### src/rtl/gray_cnt_sequencer_if.sv
// Command channel for gray_cnt_sequencer: valid/ready handshake carrying opcode and argument.
interface gray_cnt_sequencer_if #(
  parameter int BIT_SIZE = 4
);
  logic                valid;
  logic                ready;
  logic [1:0]          op;
  logic [BIT_SIZE-1:0] arg;

  modport master (output valid, output op, output arg, input ready);
  modport slave  (input valid, input op, input arg, output ready);
endinterface

### src/rtl/gray_cnt_sequencer.sv
// Command-driven Gray/binary counter sequencer (STEP, LOAD, CLEAR, FREE_RUN).
// Optional feature: define GRAY_CNT_SEQ_FREE_RUN_EN to build the free-running mode for opcode 11.
module gray_cnt_sequencer #(
  parameter int BIT_SIZE  = 4,
  parameter int INCREMENT = 1
) (
  input  logic                 clk_i,
  input  logic                 rst_ni,
  gray_cnt_sequencer_if.slave  cmd,
  input  logic                 stop_i,
  output logic                 busy_o,
  output logic                 done_o,
  output logic                 wrap_o,
  output logic [BIT_SIZE-1:0]  cnt_bin_o,
  output logic [BIT_SIZE-1:0]  cnt_gray_o
);

  localparam logic [1:0] OP_STEP  = 2'b00;
  localparam logic [1:0] OP_LOAD  = 2'b01;
  localparam logic [1:0] OP_CLEAR = 2'b10;
  localparam logic [1:0] OP_FREE  = 2'b11;

  localparam logic [BIT_SIZE-1:0] INC_V = BIT_SIZE'(INCREMENT);
  localparam logic [BIT_SIZE-1:0] ONE_V = BIT_SIZE'(1);

  typedef enum logic [1:0] {
    S_IDLE = 2'd0,
    S_RUN  = 2'd1,
    S_DONE = 2'd2
  } state_t;

  state_t              state_q;
  state_t              state_nxt;
  logic [BIT_SIZE-1:0] remaining_q;
  logic [BIT_SIZE-1:0] rem_nxt;
  logic [BIT_SIZE-1:0] cnt_nxt;
  logic                wrap_nxt;
  logic [BIT_SIZE:0]   sum;
  logic                accept;
  logic                advance;
  logic                last_step;

  function automatic logic [BIT_SIZE:0] add_inc(input logic [BIT_SIZE-1:0] a);
    return {1'b0, a} + {1'b0, INC_V};
  endfunction

  function automatic logic [BIT_SIZE-1:0] to_gray(input logic [BIT_SIZE-1:0] b);
    return b ^ (b >> 1);
  endfunction

  assign accept  = cmd.valid && (state_q == S_IDLE);
  assign advance = (state_q == S_RUN) && !stop_i;
  assign sum     = add_inc(cnt_bin_o);

`ifdef GRAY_CNT_SEQ_FREE_RUN_EN
  logic free_q;
  logic free_nxt;

  // A free-running command ignores the step count and only leaves RUN on stop.
  assign last_step = !free_q && (remaining_q == ONE_V);

  always_comb begin
    free_nxt = free_q;
    if (accept) free_nxt = (cmd.op == OP_FREE);
  end

  always_ff @(posedge clk_i) begin
    if (!rst_ni) free_q <= 1'b0;
    else         free_q <= free_nxt;
  end
`else
  assign last_step = (remaining_q == ONE_V);
`endif

  always_ff @(posedge clk_i) begin
    if (!rst_ni) state_q <= S_IDLE;
    else         state_q <= state_nxt;
  end

  always_comb begin
    state_nxt = state_q;
    case (state_q)
      S_IDLE: begin
        if (cmd.valid) begin
          case (cmd.op)
            OP_STEP:  state_nxt = (cmd.arg == '0) ? S_DONE : S_RUN;
`ifdef GRAY_CNT_SEQ_FREE_RUN_EN
            OP_FREE:  state_nxt = S_RUN;
`else
            OP_FREE:  state_nxt = S_DONE;
`endif
            default:  state_nxt = S_DONE;
          endcase
        end
      end
      S_RUN: begin
        if (stop_i || last_step) state_nxt = S_DONE;
      end
      S_DONE:  state_nxt = S_IDLE;
      default: state_nxt = S_IDLE;
    endcase
  end

  always_comb begin
    cmd.ready = (state_q == S_IDLE);
    busy_o    = (state_q == S_RUN);
    done_o    = (state_q == S_DONE);
  end

  // Count, step budget and wrap flag all load on the accept edge or advance in RUN.
  always_comb begin
    cnt_nxt  = cnt_bin_o;
    rem_nxt  = remaining_q;
    wrap_nxt = 1'b0;
    if (accept) begin
      case (cmd.op)
        OP_STEP:  rem_nxt = cmd.arg;
        OP_LOAD:  cnt_nxt = cmd.arg;
        OP_CLEAR: cnt_nxt = '0;
        default:  ;
      endcase
    end else if (advance) begin
      cnt_nxt  = sum[BIT_SIZE-1:0];
      wrap_nxt = sum[BIT_SIZE];
      rem_nxt  = remaining_q - ONE_V;
    end
  end

  always_ff @(posedge clk_i) begin
    if (!rst_ni) begin
      remaining_q <= '0;
      cnt_bin_o   <= '0;
      cnt_gray_o  <= '0;
      wrap_o      <= 1'b0;
    end else begin
      remaining_q <= rem_nxt;
      cnt_bin_o   <= cnt_nxt;
      cnt_gray_o  <= to_gray(cnt_nxt);
      wrap_o      <= wrap_nxt;
    end
  end

endmodule

### src/flat_wrapper.sv
// flat-port wrapper written by rule: the top's interface ports become plain ports
module gray_cnt_sequencer_flat 
#(
  parameter int BIT_SIZE  = 4,
  parameter int INCREMENT = 1
)
  (clk_i, rst_ni, stop_i, busy_o, done_o, wrap_o, cnt_bin_o, cnt_gray_o, cmd_valid, cmd_op, cmd_arg, cmd_ready);
  gray_cnt_sequencer_if #(.BIT_SIZE(BIT_SIZE)) cmd_i ();
  input  logic clk_i;
  input  logic rst_ni;
  input  logic stop_i;
  output logic busy_o;
  output logic done_o;
  output logic wrap_o;
  output logic [BIT_SIZE-1:0] cnt_bin_o;
  output logic [BIT_SIZE-1:0] cnt_gray_o;
  input wire logic [$bits(cmd_i.valid)-1:0] cmd_valid;
  input wire logic [$bits(cmd_i.op)-1:0] cmd_op;
  input wire logic [$bits(cmd_i.arg)-1:0] cmd_arg;
  output wire logic [$bits(cmd_i.ready)-1:0] cmd_ready;
  assign cmd_i.valid = cmd_valid;
  assign cmd_i.op = cmd_op;
  assign cmd_i.arg = cmd_arg;
  assign cmd_ready = cmd_i.ready;
  gray_cnt_sequencer #(.BIT_SIZE(BIT_SIZE), .INCREMENT(INCREMENT)) u_core (.clk_i(clk_i), .rst_ni(rst_ni), .cmd(cmd_i), .stop_i(stop_i), .busy_o(busy_o), .done_o(done_o), .wrap_o(wrap_o), .cnt_bin_o(cnt_bin_o), .cnt_gray_o(cnt_gray_o));
endmodule
### config.mk
export PLATFORM = asap7
export DESIGN_NAME = gray_cnt_sequencer_flat
export DESIGN_NICKNAME = d
export VERILOG_FILES = /design/src/rtl/gray_cnt_sequencer_if.sv /design/src/rtl/gray_cnt_sequencer.sv /design/src/flat_wrapper.sv
export SDC_FILE = /design/constraint.sdc
export NUM_CORES = 1
export LEC_CHECK = 0
export BUFFER_PORTS_ARGS = -buffer_cell BUFx2_ASAP7_75t_R
export CAP_MARGIN = 5
export CORE_MARGIN = 1.2
export CORE_UTILIZATION = 50
export CORNER = WC
export CTS_CLUSTER_SIZE = 24
export DETAILED_ROUTE_END_ITERATION = 6
export PLACE_DENSITY_LB_ADDON = 0.2
export REMOVE_ABC_BUFFERS = 1
export SYNTH_ARGS = -nofsm -noshare
export SYNTH_HDL_FRONTEND = slang
export SYNTH_SLANG_ARGS = --single-unit
### constraint.sdc
# times in ps, capacitances in fF
create_clock -name clk_i -period 496 [get_ports clk_i]
set_input_delay 0 -clock clk_i [delete_from_list [all_inputs] [get_ports clk_i]]
set_output_delay 0 -clock clk_i [all_outputs]
set_load 1 [all_outputs]
==> flow_metrics.env, run 1 <==
export IMPL_run_status="completed"
export IMPL_synth_top_cell_area_share_pct=32.7
export IMPL_period_share_pct=83.4
export IMPL_final_hold_viol_count=0
export IMPL_die_area_um2=54.7
export IMPL_viasPerCell=6.08
export IMPL_ys_ff_latch=14
export IMPL_ys_types=29
export IMPL_worstPathMaxFanout=13
export IMPL_nets=133
export IMPL_finalSetupViolCount=0
export IMPL_endpoint_kind="flip-flop"
export IMPL_antennaDiodeCount=0
export IMPL_drv_slew=0
export IMPL_io_pins=22
export IMPL_placed_cells=149
export IMPL_portBuffers=21
export IMPL_start_kind="flip-flop"
export IMPL_m2Wirelength_um=82
export IMPL_dp_final_hpwl_um=181
export IMPL_die_h_um=7.40
export IMPL_post_cts_setup_buffer_count=0
export IMPL_drtPass1Iterations=2
export IMPL_synth_area_um2=12.5
export IMPL_wl_per_cell_um=1.46
export IMPL_wl_m4_um=31
export IMPL_wirelength_um=227
export IMPL_cpMaxStageDelayCell="DFFHQNx1"
export IMPL_layout_common_cells="BUFx2 (27), INVx1 (14), DFFHQNx1 (14)"
export IMPL_syn_to_final_growth_pct=19.8
export IMPL_clk_latency_ps=62
export IMPL_avgSynthCellArea_um2=0.126
export IMPL_critPathArrivalTime_ps=480
export IMPL_stdcell_area_um2=15.0
export IMPL_path_clk_slew_ps=40
export IMPL_drtIter0Drc=26
export IMPL_die_w_um=7.40
export IMPL_required_ps=562
export IMPL_root_buffer="BUFx2"
export IMPL_fin_util_pct=66.4
export IMPL_htreeDepth=1
export IMPL_hp_class="input pin to flip-flop"
export IMPL_worst_slew_pin_slew_ps=89.6
export IMPL_dpl_cell_area_um2=14.5
export IMPL_slew_headroom_pct=72.0
export IMPL_clock_sinks=14
export IMPL_grt_use_total_pct=5.74
export IMPL_grt_pass1_vias=910
export IMPL_dr_wl_m3_um=101
export IMPL_p_per_area_nw_per_um2=4350
export IMPL_crit_type="flip-flop to flip-flop"
export IMPL_yosys_warnings=1
export IMPL_pre_cts_ws_ps=85.4
export IMPL_ctsLongestPathBuffers=2
export IMPL_synth_seq_area_share_pct=32.7
export IMPL_async_flop_share_pct=0
export IMPL_grt_max_degree=15
export IMPL_crit_buf_inv=0
export IMPL_finalCriticalPeriod_ps=414
export IMPL_place_gp_congestion=0.491
export IMPL_rsz0062_at_grt="false"
export IMPL_fin_tns_setup_ps=0
export IMPL_synth_top_cells_by_area="DFFHQNx1 (33%), OA21x2 (7.4%), AND2x2 (6.3%)"
export IMPL_ant_nets=0
export IMPL_final_common_cell="BUFx2"
export IMPL_synth_flop_cell="DFFHQNx1"
export IMPL_ctsResizeCount=0
export IMPL_grt_overflow=0
export IMPL_core_um2=22.6
export IMPL_start_util_pct=55.4
export IMPL_path_delay_family="compound AO/OA/AOI/OAI gates"
export IMPL_layout_drive_gt1_share_pct=47.1
export IMPL_instances_no_fill=155
export IMPL_fmax_ghz=2.42
export IMPL_crit_path_cell_trace="AND3x2 > AO32x1 > OA21x2 > NOR2x1 > AO21x1 > AND2x4"
export IMPL_ir_drop_mv=2.55
export IMPL_core_rowCount=17
export IMPL_finalClockSkew_ps=5.54
export IMPL_worst_slack_ps=82.2
export IMPL_max_stage_delay_ps=115
export IMPL_via_count=943
export IMPL_cts_made_buffers=3
export IMPL_power_leakage_nw=187
export IMPL_remaining_drc_errors=0
export IMPL_cap_violations=0
export IMPL_cts_tree="done"
export IMPL_synth_area_leader_cell="DFFHQNx1"
export IMPL_grt_pass1_wl_um=383
export IMPL_synth_cells=99
export IMPL_postCtsHoldBufs=3
[cell families (layout without fill, tap and decap cells)]
family                 Yosys count  in the layout  share of synthesized area [%]
AND/OR/NAND/NOR                 34             34                           26.7
AO/OA/AOI/OAI                   24             24                           21.7
buffers and inverters           20             42                           9.33
flip-flops                      14             14                           32.7
XOR/XNOR                         7              7                           9.57
[path summary, 6_finish.rpt]
| kind | from | to | slack, ps | cells past startpoint |
|---|---|---|---|---|
| max | u_core.state_q[1]$_SDFFE_PN0P_ | u_core.remaining_q[3]$_SDFFE_PN0P_ | 82 | 6 |
| min | stop_i | u_core.wrap_o$_SDFF_PP0_ | 7 | 4 |
| max reg2reg | u_core.state_q[1]$_SDFFE_PN0P_ | u_core.remaining_q[3]$_SDFFE_PN0P_ | 82 | 6 |
| min reg2reg | u_core.cnt_gray_o[3]$_SDFF_PN0_ | u_core.wrap_o$_SDFF_PP0_ | 103 | 2 |
[cell usage after synthesis (all sizes together), types with 2 or more instances]
library cell   n
AND2          12
AND3           6
AND4           4
AO21           4
AO221          4
AO32           2
BUF            5
DFFHQN        14
INV           15
NAND2          2
NOR2           6
OA21           9
OA211          2
OR3            2
XNOR2          6
[area by class of cell]
class,count,area [um2]
fill,127,7.58
tap,34,0.991
clock buffer,3,0.219
multi-input combinational,65,7.25
timing repair buffer,24,1.75
inverter,15,0.685
sequential,14,4.08
[tightest hold or removal path: cells and delay by family]
kind                   cells  cell delay (ps)
and+or+nand+nor            2               58
buffers and inverters      2               36
[routing by layer]
metal / global-route usage [%] / part of all wire (%)
M7: 0 / 0
M4: 3.11 / 14
M5: 2.78 / 5.3
M6: 0 / 0
M3: 10.7 / 44
M2: 11.7 / 36
[report_power, final]
part | leakage [nW] | internal [mW] | switching (mW)
Sequential | 37.9 | 0.0297 | 0.00183
Combinational | 146 | 0.0115 | 0.00914
Clock | 2.83 | 0.00487 | 0.00795
[per-stage QoR]
| stage | total power [mW] | hold WS, ps |
|---|---|---|
| after floorplan | 0.0476 | 3.91 |
| after global routing | 0.0676 | 9.05 |
| final | 0.0652 | 6.61 |
| after global placement | 0.0529 | 63.6 |
| after detailed placement | 0.0532 | 63.8 |
| after CTS | 0.0652 | 7.90 |
[registers in the layout, indices dropped and copies added, names as in the netlist]
register,cells
u_core.cnt_bin_o,3
u_core.wrap_o,1
u_core.state_q,2
u_core.cnt_gray_o,4
u_core.remaining_q,4
(Power assumes the default switching activity.)
==> run 2, diff against run 1 <==
--- a/config.mk
+++ b/config.mk
@@ -8,7 +8,7 @@
 export BUFFER_PORTS_ARGS = -buffer_cell BUFx2_ASAP7_75t_R
 export CAP_MARGIN = 5
 export CORE_MARGIN = 1.2
-export CORE_UTILIZATION = 50
+export CORE_UTILIZATION = 48
 export CORNER = WC
 export CTS_CLUSTER_SIZE = 24
 export DETAILED_ROUTE_END_ITERATION = 6
==> constraint.sdc (replaced) <==
# times in ps, capacitances in fF
create_clock -name clk_i -period 340 [get_ports clk_i]
set_input_delay 0 -clock clk_i [delete_from_list [all_inputs] [get_ports clk_i]]
set_output_delay 0 -clock clk_i [all_outputs]
set_load 1 [all_outputs]
==> run 2 against run 1 <==
  * Via count rose by 5.0%
  * Global-route usage barely moved
  * Largest cell class unchanged
  * Critical path type unchanged
  * Sequential share of layout area decreased by 2.8 points
  * The run now ends with negative setup slack unresolved
  * Critical endpoint is now u_core.cnt_gray_o[2]$_SDFF_PN0_
==> flow_metrics.env, run 2 (synthesis results as in run 1) <==
export IMPL_start_kind="flip-flop"
export IMPL_cts_tree="done"
export IMPL_antennaDiodeCount=0
export IMPL_grt_overflow=0
export IMPL_finalSetupViolCount=9
export IMPL_final_common_cell="BUFx2"
export IMPL_regToRegStartpoint="u_core.state_q[1]$_SDFFE_PN0P_"
export IMPL_layout_drive_gt1_share_pct=55.1
export IMPL_cpMaxStageDelayCell="DFFHQNx1"
export IMPL_worst_slew_pin_slew_ps=91.4
export IMPL_fin_util_pct=68.4
export IMPL_grt_pass1_vias=1023
export IMPL_clk_latency_ps=63
export IMPL_grt_use_total_pct=5.73
export IMPL_r2r_cells=6
export IMPL_critPathArrivalTime_ps=407
export IMPL_run_status="finished, violations left"
export IMPL_grt_max_degree=14
export IMPL_ctsLongestPathBuffers=2
export IMPL_slew_headroom_pct=71.4
export IMPL_wirelength_um=244
export IMPL_wl_per_cell_um=1.40
export IMPL_pre_cts_ws_ps=-25.3
export IMPL_portBuffers=21
export IMPL_finalClockSkew_ps=4.34
export IMPL_power_mw=0.105
export IMPL_drv_slew=0
export IMPL_syn_to_final_growth_pct=33.6
export IMPL_timing_rr_end="u_core.cnt_gray_o[2]$_SDFF_PN0_"
export IMPL_die_area_um2=56.3
export IMPL_path_delay_family="flip-flops"
export IMPL_htreeDepth=1
export IMPL_min_from="cmd_valid"
export IMPL_worstPathMaxFanout=8
export IMPL_period_share_pct=107
export IMPL_fmax_ghz=2.76
export IMPL_drtIter0Drc=29
export IMPL_reg_top3="u_core.cnt_gray_o x4, u_core.remaining_q x4, u_core.cnt_bin_o x3"
export IMPL_required_ps=385
export IMPL_final_hold_viol_count=0
export IMPL_via_count=990
export IMPL_crit_path_cell_trace="AND3x2 > BUFx6f > NOR2x2 > AO221x2 > XNOR2x1 > AND2x2"
export IMPL_remaining_drc_errors=0
export IMPL_core_um2=24.4
export IMPL_worst_slack_ps=-22.6
export IMPL_wl_m4_um=20
export IMPL_die_h_um=7.50
export IMPL_start_util_pct=51.2
export IMPL_cts_made_buffers=3
export IMPL_worstHoldEndpoint="u_core.state_q[0]$_SDFFE_PN0P_"
export IMPL_finalCriticalPeriod_ps=363
export IMPL_power_leakage_nw=223
export IMPL_nets=149
export IMPL_ant_nets=0
export IMPL_p_per_area_nw_per_um2=6290
export IMPL_rsz0062_at_grt="true"
export IMPL_core_rowCount=18
export IMPL_fin_tns_setup_ps=-156
export IMPL_dp_final_hpwl_um=191
export IMPL_path_clk_slew_ps=40
export IMPL_place_gp_congestion=0.488
export IMPL_dr_wl_m3_um=124
export IMPL_m2Wirelength_um=85
export IMPL_min_path_cells=3
export IMPL_crit_buf_inv=1
export IMPL_failed_checks="negative setup slack"
export IMPL_r2r_slack_ps=-23
export IMPL_root_buffer="BUFx2"
export IMPL_crit_type="flip-flop to flip-flop"
export IMPL_clock_sinks=14
export IMPL_endpoint_kind="flip-flop"
export IMPL_viasPerCell=5.69
export IMPL_hp_class="input pin to flip-flop"
export IMPL_drtPass1Iterations=4
export IMPL_layout_common_cells="BUFx2 (33), INVx1 (14), DFFHQNx1 (14)"
export IMPL_max_stage_delay_ps=118
export IMPL_cap_violations=0
export IMPL_io_pins=22
export IMPL_die_w_um=7.50
export IMPL_ir_drop_mv=2.90
export IMPL_grt_pass1_wl_um=421
export IMPL_top_layer="M5"
[run 2: area by class of cell]
class	instances	area, um2
multi-input cells	65	7.36
inverters	15	0.685
repair buffers	40	3.18
flip-flops and latches	14	4.08
clock buffers	4	0.335
well taps	36	1.05
fillers	144	7.71
[run 2: worst max path at each step]
| stage | endpoint | depth (start not counted) | slack, ps | start |
|---|---|---|---|---|
| after floorplan | u_core.remaining_q[2]$_SDFFE_PN0P_ | 5 | -46 | u_core.state_q[1]$_SDFFE_PN0P_ |
| after global placement | u_core.cnt_gray_o[1]$_SDFF_PN0_ | 7 | -25 | u_core.state_q[0]$_SDFFE_PN0P_ |
| after detailed placement | u_core.cnt_gray_o[1]$_SDFF_PN0_ | 7 | -25 | u_core.state_q[0]$_SDFFE_PN0P_ |
| after CTS | u_core.cnt_gray_o[2]$_SDFF_PN0_ | 6 | -19 | u_core.state_q[1]$_SDFFE_PN0P_ |
| after global routing | u_core.cnt_gray_o[2]$_SDFF_PN0_ | 6 | -33 | u_core.state_q[1]$_SDFFE_PN0P_ |
| final | u_core.cnt_gray_o[2]$_SDFF_PN0_ | 6 | -23 | u_core.state_q[1]$_SDFFE_PN0P_ |
[run 2: routing by layer]
layer	vias up	global-route usage (%)
M7	-	0
M6	0	0
M5	0	3.12
M4	17	1.45
M3	57	12.3
M2	512	10.9
M1	404	-
[run 2: repair_timing]
item,4_1_cts,5_1_grt
pin swaps,6,5
endpoints found under the hold margin,13,0
gates resized for setup,3,6
endpoints found under the setup margin,9,10
hold buffers,2,0
setup buffers,4,1
[run 2: worst reg2reg max path, delay by kind of cell (launching register included)]
| family | cells | stage delay (ps) |
|---|---|---|
| and+or+nand+nor | 3 | 109 |
| xor gates and xnor gates | 1 | 22 |
| buffers and inverters | 1 | 32 |
| DFF | 1 | 118 |
| AOI/OAI and AO/OA | 1 | 65 |
[run 2: through the flow]
stage / cell area [um2] / hold WS [ps] / cells
finish: 16.7 / 3.01 / 174
global route: 16.7 / 0.127 / 174
CTS: 16.5 / 1.47 / 174
detailed placement: 15.6 / 63.5 / 164
global placement: 15.6 / 63.3 / 164
floorplan: 12.0 / 3.91 / 94
[run 2: report_power, final]
group	switching [mW]	internal [mW]	total (mW)
registers	0.00252	0.0433	0.0458
clock network	0.0126	0.0112	0.0239
logic	0.0148	0.0204	0.0354
total	0.0299	0.0749	0.105
==> run 3, diff against run 2 <==
--- a/config.mk
+++ b/config.mk
@@ -8,7 +8,7 @@
 export BUFFER_PORTS_ARGS = -buffer_cell BUFx2_ASAP7_75t_R
 export CAP_MARGIN = 5
 export CORE_MARGIN = 1.2
-export CORE_UTILIZATION = 48
+export CORE_UTILIZATION = 50
 export CORNER = WC
 export CTS_CLUSTER_SIZE = 24
 export DETAILED_ROUTE_END_ITERATION = 6
==> constraint.sdc (replaced) <==
# times in ps, capacitances in fF
create_clock -name clk_i -period 400 [get_ports clk_i]
set_input_delay 0 -clock clk_i [delete_from_list [all_inputs] [get_ports clk_i]]
set_output_delay 0 -clock clk_i [all_outputs]
set_load 1 [all_outputs]
==> run 3 against run 2 <==
  * The run now ends clean
  * Total power decreased by 23%
  * Largest power group unchanged
  * Critical path type unchanged
  * Combinational power is 26% lower
  * Register-to-register slack better by 41 ps
  * Cell count shrank 9.2%
  * Critical path depth is 1 higher
  * Largest cell class unchanged
  * Setup slack better by 41 ps
  * Sequential share of layout area increased by 2.4 points
  * Highest routed layer unchanged
  * Wire length shrank 0.82%
  * Via count is 6.9% lower
  * Final area fell by 8.9%
  * Sequential power decreased by 15%
==> flow_metrics.env, run 3 (synthesis results as in run 1) <==
export IMPL_wirelength_um=242
export IMPL_wl_per_cell_um=1.53
export IMPL_worstPathMaxFanout=5
export IMPL_critPathArrivalTime_ps=424
export IMPL_dp_final_hpwl_um=188
export IMPL_crit_type="flip-flop to flip-flop"
export IMPL_clk_latency_ps=62
export IMPL_drtIter0Drc=10
export IMPL_nets=136
export IMPL_required_ps=442
export IMPL_dr_wl_m3_um=117
export IMPL_die_area_um2=54.7
export IMPL_rsz0062_at_grt="false"
export IMPL_cts_tree="done"
export IMPL_p_comb_share_pct=32.4
export IMPL_ant_nets=0
export IMPL_io_pins=22
export IMPL_die_w_um=7.40
export IMPL_cap_violations=0
export IMPL_viasPerCell=5.84
export IMPL_p_per_area_nw_per_um2=5350
export IMPL_worst_slack_ps=18.0
export IMPL_p_sw_share_pct=29.0
export IMPL_wl_m4_um=26
export IMPL_cts_made_buffers=3
export IMPL_p_clk_share_pct=19.4
export IMPL_finalCriticalPeriod_ps=382
export IMPL_antennaDiodeCount=0
export IMPL_final_common_cell="BUFx2"
export IMPL_root_buffer="BUFx2"
export IMPL_fin_tns_setup_ps=0
export IMPL_ctsResizeCount=0
export IMPL_worst_slew_pin_slew_ps=89.8
export IMPL_grt_use_total_pct=5.79
export IMPL_portBuffers=21
export IMPL_clock_sinks=14
export IMPL_crit_path_cell_trace="BUFx3 > AND2x4 > NAND2x1 > AO221x1 > OA21x2 > XNOR2x1 > AND2x2"
export IMPL_grt_max_degree=15
export IMPL_stdcell_area_um2=15.2
export IMPL_pre_cts_ws_ps=16.4
export IMPL_start_util_pct=55.4
export IMPL_hp_class="input pin to flip-flop"
export IMPL_place_gp_congestion=0.497
export IMPL_grt_overflow=0
export IMPL_path_clk_slew_ps=39
export IMPL_internal_power_mw=0.0575
export IMPL_start_kind="flip-flop"
export IMPL_fmax_ghz=2.62
export IMPL_power_leakage_nw=191
export IMPL_m2Wirelength_um=88
export IMPL_grt_pass1_vias=947
export IMPL_die_h_um=7.40
export IMPL_drtPass1Iterations=4
export IMPL_max_stage_delay_ps=97
export IMPL_layout_common_cells="BUFx2 (29), INVx1 (14), DFFHQNx1 (14)"
export IMPL_remaining_drc_errors=0
export IMPL_p_sw_mw=0.0236
export IMPL_htreeDepth=1
export IMPL_via_count=922
export IMPL_dpl_cell_area_um2=14.7
export IMPL_p_seq_share_pct=48.2
export IMPL_run_status="completed"
export IMPL_finalSetupViolCount=0
export IMPL_reg_top3="u_core.cnt_gray_o x4, u_core.remaining_q x4, u_core.cnt_bin_o x3"
export IMPL_finalClockSkew_ps=5.52
export IMPL_syn_to_final_growth_pct=21.7
export IMPL_grt_pass1_wl_um=390
export IMPL_cpMaxStageDelayCell="DFFHQNx1"
export IMPL_core_rowCount=17
export IMPL_layout_drive_gt1_share_pct=48.4
export IMPL_drv_slew=0
export IMPL_slew_headroom_pct=71.9
export IMPL_ctsLongestPathBuffers=2
export IMPL_final_hold_viol_count=0
export IMPL_core_um2=22.6
export IMPL_ir_drop_mv=2.72
export IMPL_endpoint_kind="flip-flop"
export IMPL_period_share_pct=95.5
run 3: cell count changes in the layout (fill, tap and decap cells not counted):
cell	previous run	this run
BUFx3	8	1
BUFx2	33	29
BUFx6f	2	0
BUFx4f	1	0
NAND2x1	1	2
NAND2x2	1	0
NOR2x1	5	6
NOR2x2	1	0
run 3: critical path: cells and delay by family, from the launching register on:
family / cells / cell delay [ps]
buffers and inverters: 1 / 42
AOI/OAI and AO/OA: 2 / 87
xor gates and xnor gates: 1 / 35
DFF: 1 / 97
and+or+nand+nor: 3 / 101
run 3: metrics by stage:
stage / hold slack [ps] / util (%) / instances / total power [mW]
6_report: 8.68 / 67.4 / 158 / 0.0813
5_1_grt: 8.55 / 67.4 / 158 / 0.0844
4_1_cts: 9.71 / 67.0 / 157 / 0.0816
3_5_place_dp: 65.6 / 65.1 / 151 / 0.0663
3_3_place_gp: 63.7 / 65.1 / 151 / 0.0659
2_1_floorplan: 3.91 / - / 94 / 0.0590
run 3: final timing paths:
kind	startpoint	end	slack, ps	depth (start not counted)
worst min register to register	u_core.cnt_gray_o[3]$_SDFF_PN0_	u_core.wrap_o$_SDFF_PP0_	106	2
worst min-delay path	stop_i	u_core.wrap_o$_SDFF_PP0_	9	4
worst max register to register	u_core.state_q[0]$_SDFFE_PN0P_	u_core.cnt_gray_o[1]$_SDFF_PN0_	18	7
worst max-delay path	u_core.state_q[0]$_SDFFE_PN0P_	u_core.cnt_gray_o[1]$_SDFF_PN0_	18	7
run 3: cell type report:
| class | instances | area (um2) |
|---|---|---|
| inverter | 15 | 0.685 |
| multi-input combinational | 65 | 7.25 |
| fill | 145 | 7.35 |
| sequential | 14 | 4.08 |
| clock buffer | 3 | 0.219 |
| tap | 34 | 0.991 |
| timing repair buffer | 27 | 1.98 |
run 3: repair_timing:
action	in CTS	in global routing
hold buffers	3	0
endpoints found under the hold margin	7	0
setup endpoints to repair	0	2
setup buffers	0	1
run 3: power by group through the flow:
stage                     logic [mW]  clock network, mW  registers [mW]
after global placement        0.0255                  0          0.0404
after floorplan               0.0188                  0          0.0402
final                         0.0263             0.0158          0.0391
after CTS                     0.0263             0.0161          0.0392
after detailed placement      0.0258                  0          0.0405
after global routing          0.0278             0.0172          0.0393
run 3: routing by layer:
layer | up-vias | GRT usage, % | share of wire [%]
M7 | - | 0 | 0
M6 | 0 | 0 | 0
M5 | 0 | 2.29 | 4.1
M4 | 12 | 2.55 | 11
M3 | 57 | 11.6 | 48
M2 | 475 | 11.8 | 36
M1 | 378 | - | -
